`config.mk`:
```
export PLATFORM = ihp-sg13g2
export DESIGN_NAME = if_id_queue
export DESIGN_NICKNAME = d
export VERILOG_FILES = /design/src/rtl/if_id_queue.sv
export SDC_FILE = /design/constraint.sdc
export NUM_CORES = 1
export LEC_CHECK = 0
export BUFFER_PORTS_ARGS = -buffer_cell sg13g2_buf_4
export CORE_ASPECT_RATIO = 1.5
export CORE_MARGIN = 22
export CORE_UTILIZATION = 35
export CTS_CLUSTER_SIZE = 5
export DETAILED_ROUTE_END_ITERATION = 6
export PLACE_DENSITY = 0.54
export RECOVER_POWER = 100
export SLEW_MARGIN = 15
export SYNTH_ARGS = -nofsm -noshare
export SYNTH_HDL_FRONTEND = slang
export SYNTH_SLANG_ARGS = --single-unit
```
`constraint.sdc`:
```
create_clock -name clk -period 1.2 [get_ports clk]
set_input_delay 0.24 -clock clk [delete_from_list [all_inputs] [get_ports clk]]
set_output_delay 0.24 -clock clk [all_outputs]
set_load 0.05 [all_outputs]
```
`src/rtl/if_id_queue.sv`:
```
// Fetch-to-decode decoupling queue: an in-order circular buffer of {pc, inst}
// pairs with valid/ready handshakes on both sides and a single-cycle flush.
module if_id_queue #(
    parameter int XLEN  = 32,
    parameter int DEPTH = 2
) (
    input  logic                       clk,
    input  logic                       rst,
    input  logic                       flush,
    input  logic                       in_valid,
    output logic                       in_ready,
    input  logic [XLEN-1:0]            in_pc,
    input  logic [31:0]                in_inst,
    output logic                       out_valid,
    input  logic                       out_ready,
    output logic [XLEN-1:0]            out_pc,
    output logic [31:0]                out_inst,
    output logic [$clog2(DEPTH):0]     count
);

    localparam int PTR_W = $clog2(DEPTH);
    localparam int CNT_W = PTR_W + 1;

    typedef struct packed {
        logic [XLEN-1:0] pc;
        logic [31:0]     inst;
    } entry_t;

    entry_t             entry_q [DEPTH];
    logic [PTR_W-1:0]   wr_ptr;
    logic [PTR_W-1:0]   rd_ptr;
    logic               push;
    logic               pop;
    logic               full;
    logic               empty;

    assign full  = (count == CNT_W'(DEPTH));
    assign empty = (count == '0);

    // Ready is built only from registered state plus rst/flush, so fetch never
    // sees a combinational path from the decode side's out_ready.
    assign in_ready  = !rst && !flush && !full;
    assign out_valid = !flush && !empty;
    assign push      = in_valid && in_ready;
    assign pop       = out_valid && out_ready;

    // No bypass: a pair pushed into an empty queue shows up one cycle later.
    assign out_pc   = entry_q[rd_ptr].pc;
    assign out_inst = entry_q[rd_ptr].inst;

    // NOTE: all sequential state uses non-blocking assignments so every
    // register samples pre-edge values regardless of statement order.
    always_ff @(posedge clk) begin
        if (rst) begin
            wr_ptr <= '0;
            rd_ptr <= '0;
            count  <= '0;
        end else if (flush) begin
            wr_ptr <= '0;
            rd_ptr <= '0;
            count  <= '0;
        end else begin
            if (push) wr_ptr <= wr_ptr + PTR_W'(1);
            if (pop)  rd_ptr <= rd_ptr + PTR_W'(1);
            if (push && !pop)      count <= count + CNT_W'(1);
            else if (pop && !push) count <= count - CNT_W'(1);
        end
    end

    // NOTE: the storage array is reset on purpose so out_pc/out_inst read 0
    // after reset; flush leaves contents alone because they are don't-care.
    always_ff @(posedge clk) begin
        if (rst) begin
            for (int i = 0; i < DEPTH; i++) entry_q[i] <= '0;
        end else if (push) begin
            entry_q[wr_ptr] <= '{pc: in_pc, inst: in_inst};
        end
    end

endmodule

```
=== Word-level counts from Yosys, hierarchy flattened ===
Memory sizes are Yosys's and may differ from the RTL's. A register that Yosys moved wholly into a read port is not among the register bits.
Cells that the tools add are included.

* Bits in writable memories: 128
* Memories kept: 1
* Logic and storage cells: 38
* Output and inout port bits: 68
* Bits in registers: 4
* Input bits: 69

* $add $sub $neg: 4
* Eq/ne operators: 1
* Mux-type cells: 12
* Reductions and logical operators: 17

{| class="wikitable"
|+ Memories
! name !! depth !! width !! read ports !! clocked after Yosys merged registers in !! write ports !! line !! RTL
|-
| entry_q || 2 || 64 || 1 || 1 || 2 || 29 || <nowiki>entry_t entry_q [DEPTH];</nowiki>
|}

{| class="wikitable"
|+ Operator list
! kind !! count
|-
| 2-to-1 mux 64 bit || 1
|-
| OR reduction 64 bit || 1
|-
| 2-to-1 mux 1 bit || 9
|-
| logical AND 1 bit || 7
|-
| logical NOT 1 bit || 6
|-
| 2-to-1 mux 2 bit || 2
|-
| adder 1 bit, second input constant || 2
|-
| adder 2 x 1 -> 2 bit, second input constant || 1
|-
| == test 2 bit, second input constant || 1
|-
| logical NOT 2 bit || 1
|-
| nonzero test 2 bit || 1
|-
| OR reduction 2 bit || 1
|-
| subtractor 2 x 1 -> 2 bit, second input constant || 1
|}

=== Depth between registers and ports, before layout ===
Gate-level depths: netlist (run 1).

* Word-level depth: 9
* Mapped depth: 6
* Mapped depth without buffers: 3

=== Worst setup path before layout (run 1) ===
OpenSTA, ideal clock, no wires.

* Path type: reg-to-reg
* From: reg count[0]
* To: mem entry_q[0][15] (netlist name)
* Data required time: 1,082 ps
* Data arrival time: 1,049 ps
* Period minus slack after synthesis: 1,167 ps
* Setup slack: 33 ps
* Cell stages (with the launch flop): 6
* Library setup time: 118 ps
* Buffers on the path: 2
* Cells stage by stage: dfrbpq_1 > nand2b_1 > nand4_1 > buf_8 > buf_16 > mux2_1

{| class="wikitable"
|+ RTL lines
! what !! line !! RTL
|-
| from (decl) || 18 || <nowiki>output logic [$clog2(DEPTH):0] count</nowiki>
|-
| from (signal assigned) || 65 || <nowiki>if (push && !pop) count <= count + CNT_W'(1);</nowiki>
|-
| from (signal assigned) || 66 || <nowiki>else if (pop && !push) count <= count - CNT_W'(1);</nowiki>
|-
| to (decl) || 29 ||
|}

==> results of run 1 <==
[placed cells by master (no fill, tap or decap), drive strengths merged]
cell type / synthesis / layout
or2: 1 / 1
tiehi: 1 / 133
nor2: 5 / 5
buf: 37 / 271
nor2b: 128 / 128
nand3: 2 / 2
a21oi: 4 / 4
nand3b: 1 / 1
nand2b: 3 / 3
inv: 2 / 7
nor3: 1 / 1
a21o: 2 / 2
nand4: 2 / 2
and2: 3 / 3
mux2: 195 / 195
dfrbpq: 133 / 133
[flip-flops by register name (all words and copies together) (netlist names), named ones only]
register,cells
wr_ptr,1
rd_ptr,1
count,2
entry_q,128
[cells by family (layout without fill, tap and decap cells)]
| group | count (synthesis) | after routing |
|---|---|---|
| buffers and inverters | 39 | 278 |
| other | 1 | 133 |
| flip-flops | 133 | 133 |
| AO/OA/AOI/OAI | 6 | 6 |
| multiplexers | 195 | 195 |
| AND/OR/NAND/NOR | 146 | 146 |
[timing repair]
action                                  in CTS  in global routing
gates resized for setup                     40                 33
setup buffers                               10                  8
endpoints found under the setup margin      66                111
[path summary, 6_finish.rpt]
kind / startpoint / to / slack (ns) / cells after the start
setup reg to reg: count[0] / entry_q[0][4] / -0.03 / 6
setup / recovery: flip-flop / out_pc[16] / -0.12 / 4
hold reg to reg: rd_ptr / rd_ptr / 0.38 / 2
hold / removal: in_inst[18] / entry_q[0][18] / 0.07 / 2
[report_power, final]
| group | switching [mW] | internal (mW) |
|---|---|---|
| sequential | 0.0409 | 6.20 |
| combinational | 0.485 | 0.517 |
| clock | 1.61 | 3.96 |
[per-stage QoR]
step | worst slack (ns) | power (mW)
after floorplan | 0.03295 | 6.868
final | -0.1247 | 12.81
after global placement | 0.02563 | 7.222
after CTS | -0.1615 | 12.88
after detailed placement | -0.006184 | 7.232
after global routing | -0.1974 | 13.21
[per-layer routing]
metal	global-route usage	vias up	share of wire
Metal5	0	-	0
Metal4	0	0	0.0064
Metal3	0.09867	22	0.45
Metal2	0.1530	1990	0.55
Metal1	-	2495	-
[final cells by class]
type	count	area, um^2
Tie cell	133	965.3
Multi-Input combinational cell	347	4937
Fill cell	1919	17260
Clock buffer	49	1504
Sequential cell	133	6517
Inverter	2	10.89
Clock inverter	5	27.22
Timing Repair Buffer	222	3290
==> impl_metrics.json, run 1 <==
{
  "boundaryPins": 137,
  "nets": 957,
  "finalSetupViolCount": 73,
  "synth_comb_area_leader": "multiplexers",
  "clockBufferDepth": 3,
  "portBuffers": 136,
  "power_density_nw_per_um2": 742.3,
  "hold_viol_final": 0,
  "dp.cells": 821,
  "wl_metal4_um": 151,
  "final_area_um2": 17250,
  "hpwl_um": 18810,
  "ys_ff_latch": 133,
  "gp_congestion": 0.5412,
  "die_area_um2": 53680,
  "h-tree-depth": 5,
  "rsz0062_at_grt": "yes",
  "max_stage_delay_ns": 0.22,
  "finClkSkew_ns": 0.005931,
  "start_util": 0.3545,
  "yosys-mux-area-fraction": 0.2892,
  "synth_compound_area_frac": 0.005043,
  "routedWlPerCell_um": 26.54,
  "start_kind": "flip-flop",
  "syn_area_per_cell_um2": 23.52,
  "grt_usage": 0.06134,
  "slew_headroom": 0.9090,
  "period_needed_ns": 1.325,
  "utilization": 0.4999,
  "critical-path-top-delay-family": "buffers and inverters",
  "antenna_found_initial": 0,
  "path_buf_inv": 3,
  "rows": 60,
  "cp_data_arrival_time_ns": 1.08,
  "synth.top_cells.by_area": "dfrbpq_1 (53%), mux2_1 (29%), nor2b_1 (9.5%)",
  "area_growth_pct": 41.03,
  "worst_slew_pin_slew_ns": 0.2282,
  "instances_no_fill": 891,
  "grt_pass1_vias": 5187,
  "yosysMostFrequentCell": "mux2_1",
  "antenna_left": 0,
  "synth_top_area_frac": 0.5326,
  "syn_area_um2": 12230,
  "die_w_um": 196.6,
  "drc": 0,
  "yosysTopAreaCell": "dfrbpq_1",
  "wl_metal2_um": 12960,
  "nWellTaps": 0,
  "critPathMaxFanout": 7,
  "grt_max_degree": 17,
  "violations": "fanout limit, setup timing",
  "power.leakage_nw": 1228,
  "drt_pass1_iterations": 4,
  "drt_iter0_drc": 174,
  "n_antenna_cell": 0,
  "hold_path.class": "input port to flip-flop",
  "vias_per_cell": 5.058,
  "clk_pin_slew_ns": 0.03,
  "cts-root-buf": "buf_8",
  "num_vias": 4507,
  "grt-ovfl-total": 0,
  "dieHeight_um": 273.0,
  "synth-xor-area-share": 0,
  "synthFlopType": "dfrbpq_1",
  "synth-simple-area-share": 0.1084,
  "wl_metal3_um": 10530,
  "timing.final.crit_share": 1.104,
  "clock_latency_ns": 0.37,
  "placement.cell_area_um2": 15100,
  "cts_num_sinks": 133,
  "cap_violations": 0,
  "cts_hold_buf": 0,
  "endpoint_kind": "primary output",
  "irDropWorstVdd_mv": 16.94,
  "cp_cell_sequence": "buf_8 -> buf_2 -> mux2_1 -> buf_8",
  "wirelength_um": 23640,
  "crit_type": "flip-flop to primary output",
  "synth_cell_types": 21,
  "fin_tns_setup_ns": -6.526,
  "syn_inst": 520,
  "status": "finished, violations left",
  "whs_ns": 0.06660,
  "grt_pass1_wl_um": 36240,
  "drive_gt1_frac": 0.2570,
  "synth_warnings": 1,
  "required_ns": 0.96,
  "coreArea_um2": 34510,
  "layout_setup_ws_ns": -0.1247,
  "drv_fanout": 1,
  "slew_viol_final": 0,
  "cts_tree": "done",
  "max_clock_freq_mhz": 754.9,
  "ys_seq_area_frac": 0.5326,
  "cts_buffers": 49,
  "netlist_top_cells_count": "mux2_1 (195), dfrbpq_1 (133), nor2b_1 (128)",
  "crit_top_cell": "buf_8",
  "crit_slowest_cell": "dfrbpq_2"
}
Power figures use the tool's default switching activity.
==> inputs of run 2 (changes only) <==
--- a/config.mk
+++ b/config.mk
@@ -11,7 +11,6 @@
 export CORE_UTILIZATION = 35
 export CTS_CLUSTER_SIZE = 5
 export DETAILED_ROUTE_END_ITERATION = 6
-export PLACE_DENSITY = 0.54
 export RECOVER_POWER = 100
 export SLEW_MARGIN = 15
 export SYNTH_ARGS = -nofsm -noshare
==> run 2 against run 1 <==
  * The flow still finishes with violations (fanout limit, setup timing)
  * Critical path depth unchanged
  * Register-to-register slack about the same
  * Clock skew decreased by 0.00071 ns
  * Combinational power about the same
==> impl_metrics.json, run 2 (same netlist as run 1, synthesis figures left out) <==
{
  "antenna_found_initial": 0,
  "drive_gt1_frac": 0.2537,
  "violations": "fanout limit, setup timing",
  "finalSetupViolCount": 85,
  "drc": 0,
  "boundaryPins": 137,
  "critical-path-top-delay-family": "buffers and inverters",
  "period_needed_ns": 1.340,
  "slew_viol_final": 0,
  "drt_pass1_iterations": 4,
  "cts_num_sinks": 133,
  "num_vias": 4327,
  "nWellTaps": 0,
  "max_clock_freq_mhz": 746.1,
  "n_antenna_cell": 0,
  "drt_iter0_drc": 157,
  "clockBufferDepth": 3,
  "utilization": 0.4906,
  "nFillCells": 1957,
  "worst_slew_pin_slew_ns": 0.2545,
  "antenna_left": 0,
  "rr_startpoint": "count[0]",
  "required_ns": 0.96,
  "r2r_slack_ns": -0.02,
  "coreArea_um2": 34510,
  "largestRegisters": "entry_q: 128 flops, count: 2 flops",
  "dp.cells": 819,
  "drv_fanout": 1,
  "pre_cts_ws_ns": 0.02291,
  "vias_per_cell": 4.923,
  "grt_pass1_wl_um": 34870,
  "max_stage_delay_ns": 0.22,
  "grt-ovfl-total": 0,
  "grt_pass1_vias": 5050,
  "portBuffers": 136,
  "reg2reg_to": "entry_q[0][22]",
  "clock_latency_ns": 0.36,
  "crit_end": "out_pc[16]",
  "cts_buffers": 49,
  "worstHoldStart": "in_inst[16]",
  "cts_hold_buf": 0,
  "crit_slowest_cell": "dfrbpq_2",
  "nets": 945,
  "routedWlPerCell_um": 25.61,
  "power_density_nw_per_um2": 753.7,
  "finClkSkew_ns": 0.005216,
  "irDropWorstVdd_mv": 10.41,
  "largest-register": "entry_q",
  "regArea_um2": 6517,
  "dieHeight_um": 273.0,
  "start_kind": "flip-flop",
  "endpoint_kind": "primary output",
  "fin_tns_setup_ns": -6.477,
  "crit_top_cell": "buf_4",
  "cp_data_arrival_time_ns": 1.10,
  "timing.final.crit_share": 1.117,
  "path_buf_inv": 3,
  "die_area_um2": 53680,
  "crit_type": "flip-flop to primary output",
  "start_util": 0.3545,
  "cts-root-buf": "buf_8",
  "grt_max_degree": 17,
  "r2r_cells": 6,
  "instances_no_fill": 879,
  "final_area_um2": 16930,
  "largest_reg_flops": 128,
  "final_common_cell": "mux2_1",
  "clk_pin_slew_ns": 0.03,
  "mostFrequentLayoutCells": "mux2_1 (192), tiehi (133), dfrbpq_1 (132), nor2b_1 (128), buf_4 (127)",
  "h-tree-depth": 5,
  "multi_input_area_um2": 4935,
  "status": "finished, violations left",
  "wirelength_um": 22510,
  "layout_setup_ws_ns": -0.1403,
  "power.leakage_nw": 1236,
  "cts_tree": "done",
  "area_growth_pct": 38.40,
  "rsz0062_at_grt": "yes",
  "grt_usage": 0.05835,
  "critPathMaxFanout": 7,
  "crit_cells": 4,
  "placement.cell_area_um2": 15110,
  "hold_path.class": "input port to flip-flop",
  "slew_headroom": 0.8985,
  "gp_congestion": 0.5442,
  "hpwl_um": 17620,
  "rows": 60,
  "cp_cell_sequence": "buf_8 -> buf_4 -> mux2_1 -> buf_4",
  "die_w_um": 196.6,
  "cap_violations": 0,
  "hold_viol_final": 0
}
==> run 2: stage by stage <==
step / hold slack, ns / total power [mW]
2_1_floorplan: 0.3292 / 6.868
3_3_place_gp: 0.3601 / 7.229
3_5_place_dp: 0.3653 / 7.231
4_1_cts: 0.03268 / 12.87
5_1_grt: 0.03163 / 13.16
6_report: 0.06831 / 12.76
==> run 2: timing repair <==
item,CTS,global route
setup endpoints to repair,65,66
setup buffers,5,1
gates resized for setup,31,12
==> run 2: how the worst min path moves through the flow <==
stage               cells after the start  slack (ns)             end
floorplan                               3        0.33          wr_ptr
global placement                        3        0.36          wr_ptr
detailed placement                      3        0.37          wr_ptr
CTS                                     2        0.03  entry_q[1][49]
global route                            2        0.03  entry_q[1][28]
finish                                  2        0.07  entry_q[0][16]
==> run 2: cell type report <==
class | count | area share
clock buffers | 49 | 0.08884
clock inverters | 5 | 0.001608
inverters | 2 | 0.0006430
multi-input cells | 347 | 0.2915
flip-flops and latches | 133 | 0.3850
tie cells | 133 | 0.05701
repair buffers | 210 | 0.1754
==> run 2: metal layers <==
layer   global-route usage  up-vias  part of all wire  wire [um]
Metal1                   -     2472                 -          -
Metal2              0.1428     1851              0.54      12200
Metal3             0.09592        4              0.46      10300
Metal4                   0        0           0.00031          7
Metal5                   0        -                 0          0
==> run 2: report_power, final <==
| group | total [mW] | internal (mW) | switching [mW] |
|---|---|---|---|
| sequential | 6.24 | 6.20 | 0.0405 |
| clock | 5.56 | 3.96 | 1.60 |
| combinational | 0.968 | 0.491 | 0.477 |
==> inputs of run 3 (changes only) <==
--- a/config.mk
+++ b/config.mk
@@ -7,12 +7,14 @@
 export LEC_CHECK = 0
 export BUFFER_PORTS_ARGS = -buffer_cell sg13g2_buf_4
 export CORE_ASPECT_RATIO = 1.5
-export CORE_MARGIN = 22
+export CORE_MARGIN = 20
 export CORE_UTILIZATION = 35
 export CTS_CLUSTER_SIZE = 5
 export DETAILED_ROUTE_END_ITERATION = 6
+export PLACE_DENSITY_LB_ADDON = 0.1
 export RECOVER_POWER = 100
 export SLEW_MARGIN = 15
 export SYNTH_ARGS = -nofsm -noshare
 export SYNTH_HDL_FRONTEND = slang
 export SYNTH_SLANG_ARGS = --single-unit
+export TNS_END_PERCENT = 100
==> run 3 against run 2 <==
  * The flow still finishes with violations (fanout limit, setup timing)
  * Clock power about the same
  * Count of clock-buffer cells in the layout is the same
  * Sequential cell count stayed put
  * Register-to-register slack worse by 0.04 ns
==> impl_metrics.json, run 3 (same netlist as run 1, synthesis figures left out) <==
{
  "num_vias": 4462,
  "rr_startpoint": "count[0]",
  "antenna_found_initial": 0,
  "crit_type": "flip-flop to primary output",
  "drv_fanout": 1,
  "min_path_cells": 2,
  "r2r_slack_ns": -0.06,
  "intPower_mw": 10.64,
  "cts_num_sinks": 133,
  "portBuffers": 136,
  "start_util": 0.3605,
  "critPathMaxFanout": 8,
  "drc": 0,
  "drt_pass1_iterations": 4,
  "grt_pass1_vias": 5198,
  "finClkSkew_ns": 0.004008,
  "worstHoldStart": "in_inst[23]",
  "final_common_cell": "mux2_1",
  "clockBufferDepth": 3,
  "finalPower_mw": 12.78,
  "cap_violations": 0,
  "grt-ovfl-total": 0,
  "drive_gt1_frac": 0.2534,
  "cts-root-buf": "buf_8",
  "nets": 942,
  "required_ns": 0.96,
  "crit_slowest_cell": "dfrbpq_2",
  "grt_max_degree": 17,
  "n_antenna_cell": 0,
  "die_area_um2": 51810,
  "mostFrequentLayoutCells": "mux2_1 (193), buf_4 (135), tiehi (133), dfrbpq_1 (132), nor2b_1 (128)",
  "coreArea_um2": 33930,
  "grt_usage": 0.06384,
  "grt_pass1_wl_um": 36820,
  "cts_tree": "done",
  "nFillCells": 1944,
  "irDropWorstVdd_mv": 4.378,
  "power.switching_mw": 2.142,
  "crit_top_cell": "buf_4",
  "nWellTaps": 0,
  "violations": "fanout limit, setup timing",
  "pre_cts_ws_ns": -0.05740,
  "power.leakage_nw": 1196,
  "cp_data_arrival_time_ns": 1.08,
  "reg2reg_to": "entry_q[0][17]",
  "crit_end": "out_pc[23]",
  "endpoint_kind": "primary output",
  "finalSetupViolCount": 84,
  "die_w_um": 192.6,
  "switching_share": 0.1676,
  "slew_headroom": 0.8857,
  "dieHeight_um": 269.0,
  "timing.final.crit_share": 1.096,
  "largest_reg_flops": 128,
  "rsz0062_at_grt": "yes",
  "boundaryPins": 137,
  "gp_congestion": 0.5348,
  "start_kind": "flip-flop",
  "routedWlPerCell_um": 27.46,
  "clock_latency_ns": 0.37,
  "largest-register": "entry_q",
  "clockPowerShare": 0.436,
  "p_comb_frac": 0.076,
  "slew_viol_final": 0,
  "largestRegisters": "entry_q: 128 flops, count: 2 flops",
  "hpwl_um": 18910,
  "wirelength_um": 24060,
  "layout_setup_ws_ns": -0.1152,
  "cts_buffers": 49,
  "max_stage_delay_ns": 0.21,
  "r2r_cells": 5,
  "antenna_left": 0,
  "period_needed_ns": 1.315,
  "clk_pin_slew_ns": 0.02,
  "drt_iter0_drc": 138,
  "power_frac_seq": 0.488,
  "hold_path.class": "input port to flip-flop",
  "cp_cell_sequence": "buf_8 -> buf_4 -> mux2_1 -> buf_4",
  "max_clock_freq_mhz": 760.4,
  "power_density_nw_per_um2": 755.8,
  "h-tree-depth": 5,
  "status": "finished, violations left",
  "worst_slew_pin_slew_ns": 0.2866,
  "hold_viol_final": 0,
  "rows": 59,
  "area_growth_pct": 38.27,
  "vias_per_cell": 5.094
}
==> run 3: critical path: cells and delay by family (launching register included) <==
kind / cells / cell delay (ns)
flops: 1 / 0.21
mux: 1 / 0.17
buf+inv: 3 / 0.33
==> run 3: final cells by class <==
type,instances,area (um^2),share of cell area
clock buffer,49,1504,0.08893
clock inverter,5,27.22,0.001609
inverter,2,10.89,0.0006436
multi-input combinational,347,4933,0.2917
sequential,133,6517,0.3853
tie,133,965.3,0.05707
timing repair buffer,207,2956,0.1747
==> run 3: metal layers <==
layer,share of wire,up-vias,global-route usage,wire length (um)
Metal1,-,2456,-,-
Metal2,0.55,1997,0.1585,13250
Metal4,0.0025,0,0,59
Metal3,0.45,9,0.1022,10750
Metal5,0,-,0,0
==> run 3: how the worst min path moves through the flow <==
stage	endpoint	slack [ns]
after floorplan	wr_ptr	0.33
final	entry_q[0][23]	0.07
after global routing	entry_q[1][31]	0.02
after detailed placement	entry_q[0][56]	0.37
after CTS	entry_q[0][60]	0.04
after global placement	wr_ptr	0.36
==> run 3: stage by stage <==
| step | cells | utilization | hold WS (ns) | instance area, um^2 | TNS (ns) |
|---|---|---|---|---|---|
| floorplan | 652 | - | 0.3292 | 13190 | 0 |
| CTS | 876 | 0.4990 | 0.04127 | 16930 | -8.252 |
| detailed placement | 820 | 0.4455 | 0.3723 | 15120 | -0.6383 |
| global placement | 820 | 0.4455 | 0.3583 | 15120 | -0.3919 |
| global route | 876 | 0.4984 | 0.02432 | 16910 | -16.68 |
| finish | 876 | 0.4984 | 0.06853 | 16910 | -6.242 |
==> run 3: power groups by stage <==
stage / clock [mW] / combinational (mW) / sequential [mW]
floorplan: 0 / 0.596 / 6.27
global placement: 0 / 0.947 / 6.28
detailed placement: 0 / 0.953 / 6.28
CTS: 5.67 / 0.980 / 6.24
global route: 5.89 / 1.04 / 6.25
finish: 5.57 / 0.973 / 6.24
==> run 3: repair_timing <==
| action | 4_1_cts | 5_1_grt |
|---|---|---|
| gates resized for setup | 34 | 7 |
| hold buffers | 0 | 0 |
| setup buffers | 3 | 0 |
| pin swaps | 0 | 0 |
| endpoints found under the setup margin | 66 | 78 |
